File: src/rtl/regfile_if.sv
// Register file port bundle: writeback write port, two decode read ports and
// the committed-write counter.
interface regfile_if #(
   parameter int unsigned DATA_WIDTH = 32,
   parameter int unsigned ADDR_WIDTH = 5
);
   logic                  RegWrite_WB;
   logic [ADDR_WIDTH-1:0] rd_addr_WB;
   logic [DATA_WIDTH-1:0] write_back_WB;
   logic [ADDR_WIDTH-1:0] rs1_addr_ID;
   logic [ADDR_WIDTH-1:0] rs2_addr_ID;
   logic [DATA_WIDTH-1:0] rs1_data_ID;
   logic [DATA_WIDTH-1:0] rs2_data_ID;
   logic [31:0]           wr_count;

   // Pipeline side: drives the write port and read addresses
   modport master (
      output RegWrite_WB, rd_addr_WB, write_back_WB, rs1_addr_ID, rs2_addr_ID,
      input  rs1_data_ID, rs2_data_ID, wr_count
   );

   // Register file side
   modport slave (
      input  RegWrite_WB, rd_addr_WB, write_back_WB, rs1_addr_ID, rs2_addr_ID,
      output rs1_data_ID, rs2_data_ID, wr_count
   );
endinterface

File: src/rtl/regfile.sv
// Integer register file: one write port, two combinational read ports, x0
// hardwired to zero, and a counter of committed (non-x0) writes.
// Optional macro REGFILE_BYPASS_EN forwards same-cycle writeback data to the
// read ports; without it a write becomes visible on the following cycle.
module regfile #(
   parameter int unsigned DATA_WIDTH = 32,
   parameter int unsigned REG_COUNT  = 32,
   parameter int unsigned ADDR_WIDTH = 5
) (
   input  logic      clk,
   input  logic      rst_n,
   regfile_if.slave  bus
);

   localparam int unsigned CNT_WIDTH = 32;

   logic [DATA_WIDTH-1:0] regs_q [REG_COUNT];
   logic [DATA_WIDTH-1:0] regs_d [REG_COUNT];
   logic [CNT_WIDTH-1:0]  wr_count_q;
   logic [CNT_WIDTH-1:0]  wr_count_d;
   logic                  wr_commit_c;
   logic [DATA_WIDTH-1:0] rs1_data_c;
   logic [DATA_WIDTH-1:0] rs2_data_c;

   // A write commits only when enabled and not aimed at x0
   assign wr_commit_c = bus.RegWrite_WB && (bus.rd_addr_WB != ADDR_WIDTH'(0));

   // Next-state for storage and the committed-write counter (wraps naturally)
   always_comb begin
      regs_d     = regs_q;
      wr_count_d = wr_count_q;
      if (wr_commit_c) begin
         regs_d[bus.rd_addr_WB] = bus.write_back_WB;
         wr_count_d             = wr_count_q + CNT_WIDTH'(1);
      end
      regs_d[0] = '0;
   end

   // State registers; reset clears everything and dominates any write
   always_ff @(posedge clk or negedge rst_n) begin
      if (!rst_n) begin
         for (int i = 0; i < int'(REG_COUNT); i++) begin
            regs_q[i] <= '0;
         end
         wr_count_q <= '0;
      end else begin
         regs_q     <= regs_d;
         wr_count_q <= wr_count_d;
      end
   end

   // Combinational read ports; x0 always reads zero
   always_comb begin
      rs1_data_c = (bus.rs1_addr_ID == ADDR_WIDTH'(0)) ? '0 : regs_q[bus.rs1_addr_ID];
      rs2_data_c = (bus.rs2_addr_ID == ADDR_WIDTH'(0)) ? '0 : regs_q[bus.rs2_addr_ID];
`ifdef REGFILE_BYPASS_EN
      // Same-cycle forwarding; wr_commit_c already excludes x0, and reset blocks it
      if (rst_n && wr_commit_c && (bus.rs1_addr_ID == bus.rd_addr_WB)) begin
         rs1_data_c = bus.write_back_WB;
      end
      if (rst_n && wr_commit_c && (bus.rs2_addr_ID == bus.rd_addr_WB)) begin
         rs2_data_c = bus.write_back_WB;
      end
`endif
   end

   assign bus.rs1_data_ID = rs1_data_c;
   assign bus.rs2_data_ID = rs2_data_c;
   assign bus.wr_count    = wr_count_q;

endmodule

File: src/flat_wrapper.sv
// flat-port wrapper written by rule: the top's interface ports become plain ports
module regfile_flat 
#(
   parameter int unsigned DATA_WIDTH = 32,
   parameter int unsigned REG_COUNT  = 32,
   parameter int unsigned ADDR_WIDTH = 5
)
  (clk, rst_n, bus_RegWrite_WB, bus_rd_addr_WB, bus_write_back_WB, bus_rs1_addr_ID, bus_rs2_addr_ID, bus_rs1_data_ID, bus_rs2_data_ID, bus_wr_count);
  regfile_if #(.DATA_WIDTH(DATA_WIDTH), .ADDR_WIDTH(ADDR_WIDTH)) bus_i ();
  input  logic clk;
  input  logic rst_n;
  input wire logic [$bits(bus_i.RegWrite_WB)-1:0] bus_RegWrite_WB;
  input wire logic [$bits(bus_i.rd_addr_WB)-1:0] bus_rd_addr_WB;
  input wire logic [$bits(bus_i.write_back_WB)-1:0] bus_write_back_WB;
  input wire logic [$bits(bus_i.rs1_addr_ID)-1:0] bus_rs1_addr_ID;
  input wire logic [$bits(bus_i.rs2_addr_ID)-1:0] bus_rs2_addr_ID;
  output wire logic [$bits(bus_i.rs1_data_ID)-1:0] bus_rs1_data_ID;
  output wire logic [$bits(bus_i.rs2_data_ID)-1:0] bus_rs2_data_ID;
  output wire logic [$bits(bus_i.wr_count)-1:0] bus_wr_count;
  assign bus_i.RegWrite_WB = bus_RegWrite_WB;
  assign bus_i.rd_addr_WB = bus_rd_addr_WB;
  assign bus_i.write_back_WB = bus_write_back_WB;
  assign bus_i.rs1_addr_ID = bus_rs1_addr_ID;
  assign bus_i.rs2_addr_ID = bus_rs2_addr_ID;
  assign bus_rs1_data_ID = bus_i.rs1_data_ID;
  assign bus_rs2_data_ID = bus_i.rs2_data_ID;
  assign bus_wr_count = bus_i.wr_count;
  regfile #(.DATA_WIDTH(DATA_WIDTH), .REG_COUNT(REG_COUNT), .ADDR_WIDTH(ADDR_WIDTH)) u_core (.clk(clk), .rst_n(rst_n), .bus(bus_i));
endmodule
File: config.mk
export PLATFORM = asap7
export DESIGN_NAME = regfile_flat
export DESIGN_NICKNAME = d
export VERILOG_FILES = /design/src/rtl/regfile_if.sv /design/src/rtl/regfile.sv /design/src/flat_wrapper.sv
export SDC_FILE = /design/constraint.sdc
export NUM_CORES = 2
export LEC_CHECK = 0
export BUFFER_PORTS_ARGS = -buffer_cell BUFx2_ASAP7_75t_R
export CAP_MARGIN = 10
export CORE_MARGIN = 3
export CORE_UTILIZATION = 45
export CORNER = BC
export DETAILED_ROUTE_END_ITERATION = 6
export MAX_ROUTING_LAYER = M5
export PLACE_DENSITY = 0.75
export SLEW_MARGIN = 10
export SYNTH_ARGS = -nofsm -noshare
export SYNTH_HDL_FRONTEND = slang
export SYNTH_SLANG_ARGS = --single-unit
File: constraint.sdc
# times in ps, capacitances in fF
create_clock -name clk -period 205 [get_ports clk]
set_input_delay 0 -clock clk [delete_from_list [all_inputs] [get_ports clk]]
set_output_delay 0 -clock clk [all_outputs]
set_load 2 [all_outputs]
==> key figures <==
Layout
  – Area taken by multi-input logic gates: 479.1 sq um
  – Diodes inserted: 0
  – Share of post-route cells with drive strength above 1: between 20% and 30%
  – # nets final: between 8000 and 9000
  – Util after Layout: between 50% and 60%
  – Fill cell count: a little under 10000
  – FF/Latch Area: about 390 sq um
  – Synth-to-Final Area Change: 14.90%

Die
  – Core Region: between 2000 and 2500 sq um
  – Num rows: 168
  – Die area: about 2700 sq um
  – DIE WIDTH: roughly 52 microns
  – Die Span Y: approximately 52 microns
  – I/O Pins: 146
  – Initial Util: between 40 and 50%

Setup path
  – Worst setup EP type: output port
  – WS Path Type: reg -> out
  – Reg-to-reg critical path endpoint: u_core.bus.wr_count[27]$_DFFE_PN0P_
  – CP max stage delay: slightly above 50 ps
  – Crit-path slowest cell: DFFASRHQNx1
  – Critical path arrival: between 200 and 300 ps
  – R2R setup slack: -3 ps
  – Critical R2R Launch: u_core.bus.wr_count[5]$_DFFE_PN0P_
  – Worst Reg-to-Reg Cells: 5
  – Worst-path maximum fanout: 3
  – Required time of the worst setup path: around 210 ps
  – Critical path startpoint: u_core.regs_q[69]$_DFFE_PN0P_
  – Setup crit start kind: register
  – CP Cell Sequence: NAND2x1, OA211x2, OA21x2, OR4x1, AO31x2, BUFx6f

Job
  – Reported max-cap violation count: 0

CTS
  – CTS tree: built
  – Reg clk slew, reported paths: approximately 17 ps
  – CTS root buffer: BUFx16f
  – Sink Count: approximately 1000
  – Max clock buf depth: 3
  – CTS buffer count: 55
  – Clk Latency, worst-skew pair: roughly 84 ps
  – H-tree levels: 2

Timing
  – Worst setup margin: -53.05 ps
  – Final min period: 258.1 ps
  – RSZ-0062 raised after global routing: true
  – Final setup fails: 66
  – Final Max Tran Viols: 0
  – Final period util: 125.9%
  – Fmax: between 3000 and 4000 MHz
  – Clk_skew: approximately 5.8 ps
  – Rel. slew slack: 56.40%
  – Actual slew at the worst max-slew pin: 139.5 ps
  – Final hold vios: 0

Route
  – Drt drc: 0
  – Number of DRC markers in iteration 0: roughly 2500
  – Antenna-violating nets left: 0
  – DR WL/cell: 3.111 microns
  – Vias per inst: approximately 8.5
  – TritonRoute pass-1 iters: 5
  – Routed WL: roughly 28000 microns
  – Vias: between 70000 and 80000

Yosys
  – Yosys reg bits: roughly 1000
  – Post-synthesis adder-cell area fraction: 0%
  – Compound-gate portion of the synthesized area: 29.06%
  – Largest family of logic cells by synthesized area: compound AO/OA/AOI/OAI gates
  – Synth top area cells: DFFASRHQNx1 41%, AO21x1 11%, NOR2x1 9.7%
  – Fraction of registers with async set/reset: 100.0%
  – XOR/XNOR Fraction of Synth Area: less than 1%
  – Area share of the largest cell type after synthesis: 41.12%
  – Mapped Cells: roughly 7000
  – Most frequent cells after synthesis: 1158 x AO21x1, 1046 x NOR2x1, 1024 x DFFASRHQNx1, 798 x NAND2x1, 781 x OA211x2
  – Simple-Gate Fraction of Synth Area: roughly a fifth
  – Post-Syn Area: approximately 940 sq um
  – Synth area leader: DFFASRHQNx1
  – Avg Inst Size Synth: approximately 0.13 sq um
  – YS warnings: 1
  – Main synth FF type: DFFASRHQNx1
  – Unique masters post-synth: 31
  – Seq/Total Area, Yosys: roughly 40%
  – Most numerous cell in the Yosys netlist: AO21x1

Power
  – Pwr Density: ~25000 nW/um^2
  – Max IR drop VDD: 0.01160 V
  – Leakage: between 500 and 600 nW
  – Tot Pwr: 27.07 mW

GRT
  – Congestion Overflow GR: 0
  – Largest net degree at the start of global routing: 69
  – First-pass GRT wire length: 39930 microns
  – Number of global-route vias before repair: approximately 64000
  – Total track usage: 15.45%

Outcome
  – Failing checks: negative setup slack
  – Outcome: finished, violations left

Place
  – Final HPWL DP: ~19000 microns
  – IO buf count: 145
  – Gpl congestion: 0.7073

Worst hold path
  – Hold worst-path end: u_core.regs_q[181]$_DFFE_PN0P_
  – WHS Path Cells: 6
  – Min-delay src: bus_write_back_WB[21]
  – Type of the worst min-delay path: in -> reg
[cells in the final DEF, fill, tap and decap left out, drive strengths merged]
cell type / instances
AND3: 111
OA211: 781
OR4: 146
AOI221: 53
OR2: 6
BUF: 1146
NAND3: 1
OR3: 18
AOI211: 64
OR5: 7
INV: 534
NAND2: 798
AO21: 1158
TIEHI: 1024
AND2: 110
AND4: 6
OA21: 164
NOR2: 1046
OA221: 53
CKINVDC: 3
NOR3: 1
AO211: 1
DFFASRHQN: 1024
XNOR2: 30
AO31: 64
AND5: 1
OAI21: 107
AO221: 22
[kinds of logic after synthesis]
family / count (synthesis)
AO/OA/AOI/OAI: 2467
XOR/XNOR: 30
buffers and inverters: 1241
flip-flops: 1024
other: 1
AND/OR/NAND/NOR: 2251
[state kept, by name, indices dropped and copies added (netlist names)]
| register | count |
|---|---|
| u_core.bus.wr_count | 32 |
| u_core.regs_q | 992 |
[stage by stage]
step	worst slack, ps	hold slack, ps	TNS [ps]	cell area (sq um)	cells
floorplan	-0.6884	-16.90	-0.6884	988.9	8037
global placement	-4.017	5.749	-23.48	1018	8405
detailed placement	-6.692	5.547	-44.06	1018	8405
CTS	-62.22	0.3633	-3567	1081	8866
global route	-60.65	8.155	-3458	1085	8900
finish	-53.05	11.92	-2791	1085	8900
[where the power goes]
| part | switching (mW) | total (mW) | internal (mW) |
|---|---|---|---|
| combinational | 4.00 | 8.83 | 4.84 |
| clock | 2.85 | 7.10 | 4.25 |
| sequential | 1.84 | 11.1 | 9.29 |
[layout make-up]
| type | instances | share of cell area, % |
|---|---|---|
| clock buffer | 84 | 2.649 |
| clock inverter | 17 | 0.2177 |
| timing repair buffer | 1062 | 9.808 |
| tap | 421 | 1.132 |
| sequential | 1024 | 35.79 |
| multi-input combinational | 4748 | 44.17 |
| inverter | 520 | 2.112 |
| tie | 1024 | 4.129 |
[what timing repair did]
item | CTS | global route
endpoints found under the hold margin | 2036 | 0
setup endpoints to repair | 69 | 69
setup buffers | 125 | 34
gates resized for setup | 116 | 9
gates cloned | 0 | 0
hold buffers | 235 | 0
pin swaps | 197 | 80
[worst max-delay path: cells and delay by family, from the launching register on]
family	cells	cell delay, ps
AO/OA/AOI/OAI	3	65
flip-flops	1	51
AND/OR/NAND/NOR	2	36
buffers and inverters	1	17
[layer usage]
metal / vias up / wire length [microns] / GRT usage, %
M7: - / 0 / -
M6: 0 / 0 / -
M5: 0 / 641 / 1.653
M4: 498 / 4895 / 3.221
M3: 7341 / 13880 / 25.16
M2: 41890 / 8272 / 27.53
M1: 25750 / - / -
[worst max-delay path by stage]
stage | endpoint | slack (ps) | depth (start not counted)
after floorplan | u_core.bus.wr_count[27]$_DFFE_PN0P_ | -0.7 | 5
after global placement | bus_rs1_data_ID[28] | -4 | 9
after detailed placement | bus_rs2_data_ID[2] | -7 | 8
after CTS | bus_rs2_data_ID[19] | -62 | 6
after global routing | bus_rs2_data_ID[21] | -61 | 6
final | bus_rs1_data_ID[5] | -53 | 6
(Power assumes the default switching activity.)
